--- config.mk ---
export PLATFORM = asap7
export DESIGN_NAME = irq_ctrl
export DESIGN_NICKNAME = d
export VERILOG_FILES = /design/src/rtl/irq_ctrl_pkg.sv /design/src/rtl/irq_edge_detect.sv /design/src/rtl/irq_ctrl.sv
export SDC_FILE = /design/constraint.sdc
export NUM_CORES = 1
export LEC_CHECK = 0
export ABC_AREA = 1
export BUFFER_PORTS_ARGS = -buffer_cell BUFx3_ASAP7_75t_R
export CORE_MARGIN = 1
export CORE_UTILIZATION = 36
export CORNER = TC
export CTS_CLUSTER_SIZE = 28
export DETAILED_ROUTE_END_ITERATION = 8
export PLACE_DENSITY = 0.69
export SYNTH_ARGS = -nofsm -noshare
export SYNTH_HDL_FRONTEND = slang
export SYNTH_HIERARCHICAL = 1
export SYNTH_MINIMUM_KEEP_SIZE = 0
export SYNTH_SLANG_ARGS = --single-unit
--- constraint.sdc ---
# times in ps, capacitances in fF
create_clock -name clock -period 170 [get_ports clock]
set_clock_uncertainty 5 [all_clocks]
set_input_delay 0 -clock clock [delete_from_list [all_inputs] [get_ports clock]]
set_output_delay 0 -clock clock [all_outputs]
set_load 3 [all_outputs]
--- src/rtl/irq_ctrl_pkg.sv ---
// irq_ctrl_pkg -- shared types for the interrupt controller.
//   NUM_IRQ      number of interrupt sources
//   irq_state_t  controller FSM state
//   irq_cause_t  one-hot cause / per-source bit vector
//   lowest_one() priority pick, bit 0 highest
package irq_ctrl_pkg;

  localparam int NUM_IRQ = 4;

  typedef enum logic {
    IRQ_IDLE = 1'b0,
    IRQ_REQ  = 1'b1
  } irq_state_t;

  typedef logic [NUM_IRQ-1:0] irq_cause_t;

  // One-hot of the lowest set bit; zero in -> zero out.
  function automatic irq_cause_t lowest_one(input irq_cause_t v);
    irq_cause_t r;
    r = '0;
    for (int i = NUM_IRQ - 1; i >= 0; i--) begin
      if (v[i]) begin
        r    = '0;
        r[i] = 1'b1;
      end
    end
    return r;
  endfunction

endpackage

--- src/rtl/irq_edge_detect.sv ---
// irq_edge_detect -- per-source rising-edge detector.
//   clock  in   sole clock
//   reset  in   synchronous active-high reset
//   din    in   raw request line
//   pulse  out  one-cycle pulse on a qualified 0->1 transition
// Macro IRQ_CTRL_SYNC_EN: inserts a 2-flop synchroniser ahead of the
// edge history.
module irq_edge_detect (
  input  logic clock,
  input  logic reset,
  input  logic din,
  output logic pulse
);

`ifdef IRQ_CTRL_SYNC_EN
  localparam int STAGES = 2;
  logic [1:0] sync_q;
  logic       din_s;

  always_ff @(posedge clock) begin
    if (reset) sync_q <= '0;
    else       sync_q <= {sync_q[0], din};
  end
  assign din_s = sync_q[1];
`else
  localparam int STAGES = 0;
  logic din_s;
  assign din_s = din;
`endif

  logic              hist;
  // vld_pipe fills with ones after reset; the top bit marks that hist
  // holds a genuine sample of src rather than its reset value, so a line
  // held high through reset is not mistaken for a fresh edge.
  logic [STAGES:0]   vld_pipe;

  always_ff @(posedge clock) begin
    if (reset) begin
      hist     <= 1'b0;
      vld_pipe <= '0;
    end else begin
      hist        <= din_s;
      vld_pipe[0] <= 1'b1;
      for (int k = 1; k <= STAGES; k++) vld_pipe[k] <= vld_pipe[k-1];
    end
  end

  assign pulse = din_s & ~hist & vld_pipe[STAGES];

endmodule

--- src/rtl/irq_ctrl.sv ---
// irq_ctrl -- prioritised interrupt controller with a two-state
// request/acknowledge handshake.
//   clock    in   sole clock
//   reset    in   synchronous active-high reset
//   src      in   [NUM_IRQ] request lines, rising edge = one request
//   ie       in   [NUM_IRQ] per-source enable
//   ack      in   CPU acknowledge pulse
//   irq      out  interrupt request, high exactly while in IRQ_REQ
//   cause    out  [NUM_IRQ] one-hot source taken by the last ack in REQ
//   pending  out  [NUM_IRQ] latched request bits (unmasked view)
// Macro IRQ_CTRL_SYNC_EN: adds a 2-flop synchroniser per source
// (see irq_edge_detect).
module irq_ctrl
  import irq_ctrl_pkg::*;
(
  input  logic               clock,
  input  logic               reset,
  input  logic [NUM_IRQ-1:0] src,
  input  logic [NUM_IRQ-1:0] ie,
  input  logic               ack,
  output logic               irq,
  output irq_cause_t         cause,
  output logic [NUM_IRQ-1:0] pending
);

  logic [NUM_IRQ-1:0] rise;
  logic [NUM_IRQ-1:0] active;
  irq_cause_t         sel;
  logic [NUM_IRQ-1:0] clr;
  logic               take;
  irq_state_t         state, state_nxt;

  for (genvar gi = 0; gi < NUM_IRQ; gi++) begin : g_edge
    irq_edge_detect u_edge (
      .clock (clock),
      .reset (reset),
      .din   (src[gi]),
      .pulse (rise[gi])
    );
  end

  assign active = pending & ie;
  assign sel    = lowest_one(active);

  // state register
  always_ff @(posedge clock) begin
    if (reset) state <= IRQ_IDLE;
    else       state <= state_nxt;
  end

  // next state: REQ drops on any ack, or withdraws when ie masks
  // everything away before the CPU responds
  always_comb begin
    state_nxt = state;
    case (state)
      IRQ_IDLE: if (active != '0)         state_nxt = IRQ_REQ;
      IRQ_REQ:  if (ack || active == '0)  state_nxt = IRQ_IDLE;
      default:                            state_nxt = IRQ_IDLE;
    endcase
  end

  // outputs: an ack only counts in REQ; sel is zero for a spurious ack
  always_comb begin
    take = (state == IRQ_REQ) && ack;
    clr  = take ? sel : '0;
    irq  = (state == IRQ_REQ);
  end

  // set after clear, so a new edge coinciding with the clear wins
  always_ff @(posedge clock) begin
    if (reset) begin
      pending <= '0;
      cause   <= '0;
    end else begin
      pending <= (pending & ~clr) | rise;
      if (take) cause <= sel;
    end
  end

endmodule

--- asap7_excerpts/config.mk ---
# From asap7/config.mk (excerpt)
# The design's config.mk overrides what is set with ?=.
export DONT_USE_CELLS          = *x1p*_ASAP7* *xp*_ASAP7*
export DONT_USE_CELLS          += SDF* ICG*
export IO_PLACER_H             ?= M4
export IO_PLACER_V             ?= M5
export MIN_ROUTING_LAYER       ?= M2
export MIN_CLK_ROUTING_LAYER   ?= M4
export MAX_ROUTING_LAYER       ?= M7
--- asap7_excerpts/tech.lef ---
# From asap7/lef/asap7_tech_1x_201209.lef (excerpt)
LAYER M2
  TYPE ROUTING ;
  DIRECTION HORIZONTAL ;
  WIDTH 0.018 ;
  PITCH 0.045 0.036 ;
END M2
LAYER M3
  TYPE ROUTING ;
  DIRECTION VERTICAL ;
  PITCH 0.036 ;
  WIDTH 0.018 ;
END M3
LAYER M4
  TYPE ROUTING ;
  DIRECTION HORIZONTAL ;
  PITCH 0.048 ;
  WIDTH 0.024 ;
END M4
LAYER M5
  TYPE ROUTING ;
  DIRECTION VERTICAL ;
  PITCH 0.048 ;
  WIDTH 0.024 ;
END M5
LAYER M6
  TYPE ROUTING ;
  DIRECTION HORIZONTAL ;
  PITCH 0.064 ;
  WIDTH 0.032 ;
END M6
LAYER M7
  TYPE ROUTING ;
  DIRECTION VERTICAL ;
  PITCH 0.064 ;
  WIDTH 0.032 ;
  TYPE ROUTING ;
  DIRECTION VERTICAL ;
END M7
# From asap7/lef/asap7sc7p5t_28_R_1x_220121a.lef (excerpt)
SITE asap7sc7p5t
  CLASS CORE ;
  SIZE 0.054 BY 0.270 ;
END asap7sc7p5t
--- asap7_excerpts/setRC.tcl ---
# From asap7/setRC.tcl (excerpt)
# kohm/um and fF/um, for estimates until the routed wires are extracted.
set_layer_rc -layer M2 -resistance 4.62311E-02 -capacitance 1.84542E-01
set_layer_rc -layer M3 -resistance 3.63251E-02 -capacitance 1.53955E-01
set_layer_rc -layer M4 -resistance 2.03083E-02 -capacitance 1.89434E-01
set_layer_rc -layer M5 -resistance 1.93005E-02 -capacitance 1.71593E-01
set_layer_rc -layer M6 -resistance 1.18619E-02 -capacitance 1.76146E-01
set_layer_rc -layer M7 -resistance 1.25311E-02 -capacitance 1.47030E-01
set_wire_rc -signal -resistance 3.23151E-02 -capacitance 1.73323E-01
set_wire_rc -clock -resistance 5.13971E-02 -capacitance 1.44549E-01
--- asap7_excerpts/cells.lib ---
/* Excerpt of the cell library that the flow read, with its values unchanged. It holds, for a
   selection of cell families, the type with the most instances after synthesis of the first run.
   Some cells of the worst setup path after synthesis of the first run are included. Delay tables
   are given for some arcs of that path, cut to the rows and columns near its slews and loads. Of an
   arc's conditions, only those that set its delay on the path are kept. All files have the units
   and conditions of the first. Everything else is left out. */
/* asap7/lib/NLDM/asap7sc7p5t_AO_RVT_TT_nldm_211120.lib.gz */
library (asap7sc7p5t_AO_RVT_TT_nldm_211120) {
  delay_model : table_lookup;
  capacitive_load_unit (1,ff);
  leakage_power_unit : "1pW";
  time_unit : "1ps";
  voltage_unit : "1V";
  input_threshold_pct_fall : 50;
  input_threshold_pct_rise : 50;
  nom_temperature : 25;
  nom_voltage : 0.7;
  output_threshold_pct_fall : 50;
  output_threshold_pct_rise : 50;
  slew_lower_threshold_pct_fall : 10;
  slew_lower_threshold_pct_rise : 10;
  slew_upper_threshold_pct_fall : 90;
  slew_upper_threshold_pct_rise : 90;
  operating_conditions (PVT_0P7V_25C) {
    process : 1;
    temperature : 25;
    voltage : 0.7;
  }
  cell (AOI21x1_ASAP7_75t_R) {
    area : 0.11664;
    leakage_power () {
      value : 126.959;
    }
    pin (Y) {
      direction : output;
      function : "(!A1 * !B) + (!A2 * !B)";
    }
    pin (A1) {
      direction : input;
      capacitance : 1.11252;
    }
    pin (A2) {
      direction : input;
      capacitance : 0.963289;
    }
    pin (B) {
      direction : input;
      capacitance : 1.13437;
    }
  }
}
/* asap7/lib/NLDM/asap7sc7p5t_INVBUF_RVT_TT_nldm_220122.lib.gz */
library (asap7sc7p5t_INVBUF_RVT_TT_nldm_211120) {
  lu_table_template (delay_template_7x7_x1) {
    variable_1 : input_net_transition;
    variable_2 : total_output_net_capacitance;
  }
  cell (INVx1_ASAP7_75t_R) {
    area : 0.04374;
    leakage_power () {
      value : 51.1588;
    }
    pin (Y) {
      direction : output;
      function : "!A";
    }
    pin (A) {
      direction : input;
      capacitance : 0.619928;
    }
  }
  cell (INVx4_ASAP7_75t_R) {
    area : 0.08748;
    pin (Y) {
      direction : output;
      function : "!A";
      timing () {
        related_pin : "A";
        timing_sense : negative_unate;
        timing_type : combinational;
        cell_fall (delay_template_7x7_x1) {
          index_1 ("40, 80, 160");
          index_2 ("2.88, 5.76, 11.52");
          values ( \
            "12.6876, 17.405, 24.3913", \
            "16.5167, 23.0462, 32.7445", \
            "21.3209, 30.2569, 43.6063" \
          );
        }
      }
    }
    pin (A) {
      direction : input;
      capacitance : 2.33645;
    }
  }
}
/* asap7/lib/NLDM/asap7sc7p5t_OA_RVT_TT_nldm_211120.lib.gz */
library (asap7sc7p5t_OA_RVT_TT_nldm_211120) {
  lu_table_template (delay_template_7x7_x1) {
    variable_1 : input_net_transition;
    variable_2 : total_output_net_capacitance;
  }
  cell (OAI21x1_ASAP7_75t_R) {
    area : 0.11664;
    pin (Y) {
      direction : output;
      function : "(!A1 * !A2) + (!B)";
      timing () {
        related_pin : "B";
        timing_sense : negative_unate;
        timing_type : combinational;
        when : "(!A1 * A2)";
        cell_rise (delay_template_7x7_x1) {
          index_1 ("5, 10, 20");
          index_2 ("0.72, 1.44");
          values ( \
            "5.88369, 7.38164", \
            "7.60253, 9.22537", \
            "10.0604, 12.2765" \
          );
        }
      }
    }
    pin (A1) {
      direction : input;
      capacitance : 1.1124;
    }
    pin (A2) {
      direction : input;
      capacitance : 0.952497;
    }
    pin (B) {
      direction : input;
      capacitance : 1.25069;
    }
  }
}
/* asap7/lib/NLDM/asap7sc7p5t_SEQ_RVT_TT_nldm_220123.lib */
library (asap7sc7p5t_SEQ_RVT_TT_nldm_220123) {
  lu_table_template (delay_template_7x7) {
    variable_1 : input_net_transition;
    variable_2 : total_output_net_capacitance;
  }
  cell (DFFHQNx1_ASAP7_75t_R) {
    area : 0.2916;
    leakage_power () {
      value : 229.737;
    }
    pin (QN) {
      direction : output;
      function : "IQN";
      timing () {
        related_pin : "CLK";
        timing_sense : non_unate;
        timing_type : rising_edge;
        cell_rise (delay_template_7x7) {
          index_1 ("5, 10");
          index_2 ("2.88, 5.76");
          values ( \
            "59.6949, 73.0025", \
            "61.4278, 74.7336" \
          );
        }
      }
    }
    pin (CLK) {
      direction : input;
      capacitance : 0.474736;
    }
    pin (D) {
      direction : input;
      capacitance : 0.558822;
    }
    ff (IQN,IQNN) {
      clocked_on : "CLK";
      next_state : "!D";
    }
  }
}
/* asap7/lib/NLDM/asap7sc7p5t_SIMPLE_RVT_TT_nldm_211120.lib.gz */
library (asap7sc7p5t_SIMPLE_RVT_TT_nldm_211120) {
  lu_table_template (delay_template_7x7_x1) {
    variable_1 : input_net_transition;
    variable_2 : total_output_net_capacitance;
  }
  cell (NAND2x2_ASAP7_75t_R) {
    area : 0.1458;
    pin (Y) {
      direction : output;
      function : "(!A) + (!B)";
      timing () {
        related_pin : "A";
        timing_sense : negative_unate;
        timing_type : combinational;
        cell_fall (delay_template_7x7_x1) {
          index_1 ("20, 40, 80");
          index_2 ("1.44, 2.88");
          values ( \
            "10.524, 13.0343", \
            "13.0704, 16.1821", \
            "16.0607, 20.2998" \
          );
        }
      }
      timing () {
        related_pin : "B";
        timing_sense : negative_unate;
        timing_type : combinational;
        cell_rise (delay_template_7x7_x1) {
          index_1 ("5, 10, 20");
          index_2 ("2.88, 5.76");
          values ( \
            "11.6375, 17.5814", \
            "13.3457, 19.2224", \
            "16.9193, 22.8014" \
          );
        }
      }
    }
    pin (A) {
      direction : input;
      capacitance : 1.92205;
    }
    pin (B) {
      direction : input;
      capacitance : 2.03952;
    }
  }
  cell (NOR2x1_ASAP7_75t_R) {
    area : 0.08748;
    leakage_power () {
      value : 82.0628;
    }
    pin (Y) {
      direction : output;
      function : "(!A * !B)";
    }
    pin (A) {
      direction : input;
      capacitance : 1.00136;
    }
    pin (B) {
      direction : input;
      capacitance : 1.01718;
    }
  }
  cell (OR3x1_ASAP7_75t_R) {
    area : 0.08748;
    pin (Y) {
      direction : output;
      function : "(A) + (B) + (C)";
      timing () {
        related_pin : "A";
        timing_sense : positive_unate;
        timing_type : combinational;
        cell_fall (delay_template_7x7_x1) {
          index_1 ("10, 20");
          index_2 ("0.72, 1.44, 2.88");
          values ( \
            "26.7856, 30.3813, 36.3023", \
            "29.6559, 33.2429, 39.1567" \
          );
        }
      }
    }
    pin (A) {
      direction : input;
      capacitance : 0.591509;
    }
    pin (B) {
      direction : input;
      capacitance : 0.553062;
    }
    pin (C) {
      direction : input;
      capacitance : 0.553348;
    }
  }
}
* Word level (Yosys, flattened, before mapping)
Index checks and enable logic that the tools add are counted.
** Word-level totals
- Bits in registers :: 14
- Bits in latches :: 0
- Memory bits (writable) :: 0
- ROM bits :: 0
- Bits of input ports :: 11
- Output and inout bits :: 9
- Word-level logic and storage cells :: 38
- Memories kept :: 0
** Operators by class
- Add/sub/neg operators :: 0
- Multiply operators :: 0
- Divide/modulo/power cells :: 0
- Magnitude comparators :: 0
- Equal/unequal tests :: 0
- Shift operators :: 0
- Muxes and demuxes :: 9
- Bitwise operators :: 17
- Reductions and logical operators :: 4
** Operator list (count)
- 4-bit 2-to-1 mux :: 5
- 1-bit AND :: 8
- 4-bit AND :: 2
- 1-bit NOT :: 5
- 4-bit logical NOT :: 1
- 4-bit NOT :: 1
- 4-bit OR :: 1
- 4-bit nonzero test :: 1
- 1-bit 2-to-1 mux :: 3
- 1-bit one-hot mux with 2 select lines :: 1
- 1-bit logical AND :: 1
- 1-bit logical OR :: 1

* Longest topological paths before layout
Gate-level depths: netlist of the first run.
- Depth after elaboration :: 9
- Mapped depth :: 6

* Cells and area by module
The synthesis of the first run kept the hierarchy.
** By module, submodules not included
- irq_ctrl :: instances 1, cells each 55, area each 7.071 um^2, seq. area each 2.624 um^2
- irq_edge_detect :: instances 4, cells each 6, area each 0.991 um^2, seq. area each 0.583 um^2

* Worst setup path after synthesis of the first run
No wires, ideal clock.
- Kind :: reg2reg
- Start :: register pending[0]
- End :: register cause[1]
- Library setup time :: 21.2 ps
- Arrival time :: 147.7 ps
- Path slack :: -4.0 ps
- Stages on the path, launching flop included :: 6
- Clock period less this slack :: 174.0 ps
- Cells stage by stage :: DFFHQNx1 INVx4 NAND2x2 NAND2x2 OR3x1 OAI21x1
** On the way
- Longest elaborated chain between the ends :: 2
** Ends and longest elaborated chain
- from (decl) :: RTL line irq_ctrl.sv:23 : output logic [NUM_IRQ-1:0] pending
- from (signal assigned) :: RTL line irq_ctrl.sv:75 : pending <= (pending & ~clr) | rise;
- 4-bit AND :: RTL line irq_ctrl.sv:42 : assign active = pending & ie;
- 4-bit 2-to-1 mux :: RTL line irq_ctrl_pkg.sv:22 : if (v[i]) begin
- to (signal assigned) :: RTL line irq_ctrl.sv:76 : if (take) cause <= sel;
- to (decl) :: RTL line irq_ctrl.sv:22 : output irq_cause_t cause,
Every way passes these cells.
A chain may end at the register's enable or synchronous reset.

* Final worst setup path of the first run
Ends and elaborated chain as after synthesis.

* The excerpt's cells in the synthesized netlist of the first run
** Cells by type
- DFFHQNx1 :: count 17, area 4.957 um^2
- INVx1 :: count 11, area 0.481 um^2
- AOI21x1 :: count 7, area 0.816 um^2
- NOR2x1 :: count 6, area 0.525 um^2
- INVx4 :: count 5, area 0.437 um^2
- NAND2x2 :: count 4, area 0.583 um^2
- OAI21x1 :: count 4, area 0.467 um^2
- OR3x1 :: count 1, area 0.087 um^2
- types not in the excerpt (10) :: count 24, area 2.683 um^2
- total :: count 79, area 11.037 um^2

* Worst setup path after synthesis of the first run, arc by arc
No wires, ideal clock.
** Start of the path
- Kind :: reg2reg
- Clock arrival at the launching flip-flop :: 0.0 ps
** Arcs
- DFFHQNx1 :: arc CLK -> QN, edge in and out rise -> rise, input transition 0.0 ps, load capacitance 3.47 fF, cell delay 60.7 ps
- INVx4 :: arc A -> Y, edge in and out rise -> fall, input transition 42.0 ps, load capacitance 5.04 fF, cell delay 16.5 ps
- NAND2x2 :: arc B -> Y, edge in and out fall -> rise, input transition 18.2 ps, load capacitance 4.12 fF, cell delay 18.8 ps
- NAND2x2 :: arc A -> Y, edge in and out rise -> fall, input transition 24.6 ps, load capacitance 1.93 fF, cell delay 12.0 ps
- OR3x1 :: arc A -> Y, edge in and out fall -> fall, input transition 16.2 ps, load capacitance 1.25 fF, cell delay 31.2 ps
- OAI21x1 :: arc B -> Y, edge in and out fall -> rise, input transition 15.6 ps, load capacitance 0.56 fF, cell delay 8.5 ps
** At the end point
- Arrival time :: 147.7 ps
- Required time :: 143.8 ps
- Path slack :: -4.0 ps

==> summary.md, run 1 <==
| Metric | Value |
|---|---|
| Outcome | finished clean |
| CP Launch Type | flip-flop |
| RD Place Congestion | 0.462 |
| Post-Layout Cell Count | 169 |
| Core area | around 30 um2 |
| CP max-delay cell | DFFHQNx1 |
| Pre-Repair DR Iteration Count | 3 |
| H-tree depth | 1 |
| Worst-case reg-to-reg path depth | 5 |
| CTS Root Cell | BUFx2 |
| Clock transition at path regs | 32 ps |
| Kind of critical path | reg -> reg |
| Hold Path Stages | 5 |
| Worst Path Max Fanout | 3 |
| Full die area | around 57 um2 |
| Critical Path Max Stage Delay | around 70 ps |
| Syn avg cell area | ~0.14 um2 |
| Clock Path Buffers | 2 |
| Area growth syn-to-layout | 49.7% |
| Syn Inst Count | 79 |
| Power per cell area | roughly 18000 nW/um2 |
| Most frequent cell after synthesis | DFFHQNx1 |
| R2r setup slk | approximately 1.7 ps |
| Max-cap violation count | 0 |
| Leakage power | 15.4 nW |
| Synth warn | 36 |
| Worst-Margin Slew | around 80 ps |
| Gate power share | around 18% |
| Fraction of layout cells with a size suffix above 1 | 57.4% |
| Largest net degree at the start of global routing | 12 |
| Max_slew headroom | roughly three quarters |
| CP dominant cell by count | NAND2x2 |
| Vias | roughly 750 |
| Adder-cell share of the synthesized area | 0% |
| Final Setup Violations | 0 |
| Worst EP required | around 200 ps |
| Post-synth top cells | DFFHQNx1 (17), INVx1 (11), AOI21x1 (7), NOR2x1 (6) |
| Vias in the first global route | around 760 |
| WL final | approximately 170 um |
| Synth Register Bits | 17 |
| ANT nets after route | 0 |
| Final HPWL DP | between 100 and 150 um |
| Register area | roughly 5.0 um2 |
| Cts bufs inserted | 3 |
| Die W | between 7 and 8 um |
| First-pass GRT wire length | 298 um |
| Simple-Gate Fraction of Synth Area | a little over a quarter |
| Sw Pwr | between 0.07 and 0.08 mW |
| Total grt overflow | 0 |
| Main flop type after synthesis | DFFHQNx1 |
| Pre-CTS WS | -2.02 ps |
| Synth area leader | DFFHQNx1 |
| Final min period | around 170 ps |
| Skew-Pair Late Insertion Delay | 46 ps |
| Worst setup margin | between 1.5 and 2 ps |
| Cell Rows | 20 |
| Internal power | about 0.23 mW |
| Initial core utilization | between 30% and 40% |
| Max-slew violations | 0 |
| Final #Nets | about 140 |
| I/O Pins | 20 |
| RSZ-0062 raised after global routing | true |
| Yosys cell types | 18 |
| Worst hold-check path type | in -> reg |
| Fmax | 5940 MHz |
| Sw Ratio | about a quarter |
| Fillers | 146 |
| Initial DRC count | 12 |
| CP cell instances | INVx4 > NAND2x2 > NAND2x2 > OR3x1 > OAI21x1 |
| Seq/Total Area, Yosys | approximately 45% |
| # port buffers | 19 |
| Ranking of synthesized cells by area | DFFHQNx1 (45%), AOI21x1 (7.4%), AND2x4 (6.6%), NAND2x2 (5.3%), NOR2x1 (4.8%) |
| CP arrival | roughly 200 ps |
| Xor-xnor portion of the synthesized cell area | 0% |
| Footprint of the multi-input gates | 4.77 um2 |
| Hold EP | cause[1] |
| Avg WL per Cell | just under 1 um |
| Async set-reset flop share out of synthesis | 0% |
| Hold wc startpoint | reset |
| Overall routing resource usage | about 4.1% |
| Vias per inst | approximately 4.5 |
| Post-synth net total | 90 |
| Complex-gate fraction of the synthesized area | 16.9% |
| Fin crit share | 99.0% |
| TritonCTS clock tree | built |
| Peak VDD IR | 16.4 mV |
| # placed instances | ~140 |
| CTS sink count | 17 |
| Clock Power Share | 39.5% |
| Largest family of logic cells by synthesized area | simple AND/OR/NAND/NOR gates |
| Ant diodes | 0 |
| Flop pwr share | a little over two fifths |
| Reg2reg start | pending[0] |
| DRC viols | 0 |
| Setup crit end kind | flip-flop |
| Final Hold Vio Count | 0 |
| Synth top area share | between 40% and 50% |
| Post-Syn Area | 11.0 um2 |
| Die height | ~7.5 um |
| Worst reg2reg path endpoint | cause[1] |
-- power by group through the flow --
stage / combinational [mW] / clock [mW] / sequential [mW]
6_report: 0.0531 / 0.117 / 0.126
5_1_grt: 0.0557 / 0.122 / 0.126
4_1_cts: 0.0523 / 0.118 / 0.126
3_5_place_dp: 0.0421 / 0 / 0.131
3_3_place_gp: 0.0417 / 0 / 0.131
2_1_floorplan: 0.0275 / 0 / 0.131
-- metrics by stage --
stage	util, %	TNS, ps	hold slack, ps	instance area (um2)	power, mW
2_1_floorplan	-	-4.08	-12.5	11.0	0.158
3_3_place_gp	46.5	-0.0634	18.5	13.8	0.173
3_5_place_dp	46.5	-2.02	18.6	13.8	0.173
4_1_cts	54.9	0	0.256	16.3	0.297
5_1_grt	55.5	-9.83	1.49	16.5	0.304
6_report	55.5	0	1.58	16.5	0.296
-- cell usage in the layout, fill, tap and decap left out --
| master | n |
|---|---|
| NAND2x2 | 4 |
| NAND3x1 | 3 |
| OA211x2 | 1 |
| BUFx3 | 23 |
| INVx4 | 5 |
| BUFx24 | 1 |
| BUFx2 | 27 |
| DFFHQNx1 | 17 |
| INVx3 | 3 |
| AO21x1 | 3 |
| INVx2 | 2 |
| OR3x1 | 1 |
| OAI21x1 | 4 |
| AND2x4 | 5 |
| OA21x2 | 2 |
| NAND2x1 | 4 |
| AOI21x1 | 7 |
| NOR2x2 | 1 |
| INVx1 | 10 |
| NOR2x1 | 6 |
-- critical path, delay by kind of cell (launching register included) --
kind	cells	cell delay (ps)
DFF	1	69
and+or+nand+nor	3	62
buffers and inverters	1	12
AOI/OAI and AO/OA	1	9
-- routing by layer --
metal  global-route usage [%]  routed length, um  vias to the layer above  share of wire, %
M6                          0                  0                        0                 0
M5                       1.76                  8                        0               4.8
M4                       2.95                 14                       14               8.5
M7                          0                  0                        -                 0
M3                       8.63                 83                       29                50
M2                       6.93                 59                      374                36
M1                          -                  -                      337                 -
-- logic make-up after synthesis --
group                  Yosys count
AOI/OAI and AO/OA               17
buffers and inverters           21
and+or+nand+nor                 24
DFF                             17
-- area by class of cell --
type / instances / area share, %
sequential: 17 / 30.0
tap: 40 / 7.06
inverter: 20 / 7.33
multi-input combinational: 41 / 28.9
timing repair buffer: 47 / 22.8
clock buffer: 4 / 3.97
-- what timing repair did --
| action | in CTS | in global routing |
|---|---|---|
| hold buffers | 24 | 0 |
| resized for setup | 0 | 1 |
| endpoints found under the setup margin | 3 | 4 |
| cloned | 0 | 0 |
| setup buffers | 1 | 2 |
| hold endpoints to repair | 16 | 0 |
| pin swaps | 0 | 1 |
-- flip-flops by register name, summed over array words and instances (netlist names) --
| signal | count |
|---|---|
| pending | 4 |
| irq | 1 |
| g_edge.u_edge/hist | 4 |
| g_edge.u_edge/vld_pipe | 4 |
| cause | 4 |
-- worst max-delay path by stage --
stage	cells past startpoint	slack [ps]	to	startpoint
after floorplan	5	-4	cause[1]	pending[0]
after global placement	5	-0.06	cause[1]	pending[0]
after detailed placement	5	-2	cause[1]	pending[0]
after CTS	2	0.4	irq	irq
after global routing	5	-3	pending[2]	pending[0]
final	5	2	cause[1]	pending[0]
(Power assumes the default switching activity.)
==> run 2: changes to the inputs <==
- RECOVER_POWER: unset -> 100
- REMOVE_ABC_BUFFERS: unset -> 1
==> summary.md, run 2 (synthesized netlist as in run 1, its figures left out) <==
| Metric | Value |
|---|---|
| Outcome | finished clean |
| Area growth syn-to-layout | 47.0% |
| Skew-Pair Late Insertion Delay | around 46 ps |
| CP arrival | ~200 ps |
| Peak VDD IR | between 10 and 15 mV |
| Critical Path Max Stage Delay | approximately 70 ps |
| Initial core utilization | 37.1% |
| First-pass GRT wire length | between 200 and 300 um |
| CP Launch Type | flip-flop |
| Vias per inst | ~4.3 |
| CP cell instances | NOR2x2 > NAND2x2 > OR3x1 > OAI21x1 |
| CTS sink count | 17 |
| Fin crit share | about 100% |
| Worst hold-check path type | in -> reg |
| Setup TNS | 0 ps |
| Full die area | 56.8 um2 |
| Tot Pwr | 0.294 mW |
| Pre-CTS WS | between 0.01 and 0.015 ps |
| Pre-Repair DR Iteration Count | 2 |
| Most common cell after layout, fill and taps aside | BUFx2 |
| Final Setup Violations | 0 |
| Max-cap violation count | 0 |
| Setup crit end kind | flip-flop |
| Buf+Inv Stages, Crit Path | 0 |
| Final HPWL DP | roughly 120 um |
| Final min period | ~170 ps |
| RD Place Congestion | approximately 0.47 |
| RSZ-0062 raised after global routing | true |
| Kind of critical path | reg -> reg |
| Worst-Margin Slew | roughly 78 ps |
| Worst EP required | 197 ps |
| Fraction of layout cells with a size suffix above 1 | roughly 57% |
| Commonest cells after routing, fill and taps aside | BUFx2 (34), DFFHQNx1 (17), BUFx3 (15) |
| Overall routing resource usage | around 3.9% |
| Core area | 29.7 um2 |
| Die W | 7.54 um |
| Die height | between 7 and 8 um |
| Fmax | 5880 MHz |
| CP delay by family, top | simple AND/OR/NAND/NOR gates |
| Vias in the first global route | just over 700 |
| Clock transition at path regs | approximately 33 ps |
| DRC viols | 0 |
| Initial DRC count | 6 |
| ANT nets after route | 0 |
| Worst setup margin | approximately 0.015 ps |
| Largest net degree at the start of global routing | 12 |
| Max_slew headroom | 75.5% |
| Cell Rows | 20 |
| Power per cell area | around 18000 nW/um2 |
| Vias | ~730 |
| Avg WL per Cell | between 0.9 and 1 um |
| Final #Nets | 141 |
| CP max-delay cell | DFFHQNx1 |
| Post-Layout Cell Count | 169 |
| Final Hold Vio Count | 0 |
| WL final | about 160 um |
| CTS Root Cell | BUFx2 |
| Ant diodes | 0 |
| # port buffers | 19 |
| TritonCTS clock tree | built |
| Placed Area | about 14 um2 |
| Final instance area | about 16 um2 |
| Leakage power | ~15 nW |
| Cts bufs inserted | 3 |
| H-tree depth | 1 |
| Clock Path Buffers | 2 |
| I/O Pins | 20 |
| Total grt overflow | 0 |
| Worst Path Max Fanout | 5 |
| Max-slew violations | 0 |
| # placed instances | about 140 |
## run 2: worst register-to-register path: stages, from the launching register on
cell and delay, ps:
DFFHQNx1 70, NOR2x2 27, NAND2x2 15, OR3x1 31, OAI21x1 9
## run 2: report_power, final
part	total, mW	switching, mW	internal (mW)
logic	0.0511	0.0252	0.0259
clock network	0.117	0.0401	0.0765
registers	0.126	0.00364	0.122
total	0.294	0.0690	0.225
## run 2: per-stage QoR
step | utilization [%] | hold slack (ps)
after global routing | 54.6 | 1.87
after detailed placement | 46.8 | 18.6
after global placement | 46.8 | 18.5
after floorplan | - | -12.5
after CTS | 54.9 | 0.697
final | 54.6 | 2.57
## run 2: what timing repair did
action	4_1_cts	5_1_grt
setup buffers	0	1
endpoints found under the hold margin	16	1
setup endpoints to repair	0	7
hold buffers	24	1
resized for setup	0	3
## run 2: per-layer routing
layer,global-route usage (%),share of wire (%),routed length [um],up-vias
M1,-,-,-,337
M2,7.63,39,62,358
M3,7.98,49,78,25
M4,1.87,5.7,9,14
M5,1.76,4.4,7,0
M6,0,0,0,0
M7,0,0,0,-
## run 2: layout make-up
cell class	instances	area [um2]
sequential	17	4.96
multi-input combinational	41	4.53
timing repair buffer	47	3.72
clock buffer	4	0.656
tap	40	1.17
fill	166	13.5
inverter	20	1.20
## run 2: path summary, 6_finish.rpt
path,start,to,slack (ps),cells after the start
worst max-delay path,irq,cause[1],0.01,4
worst min-delay path,src[0],pending[0],3,5
worst max register to register,irq,cause[1],0.01,4
worst min register to register,cause[1],cause[1],46,1
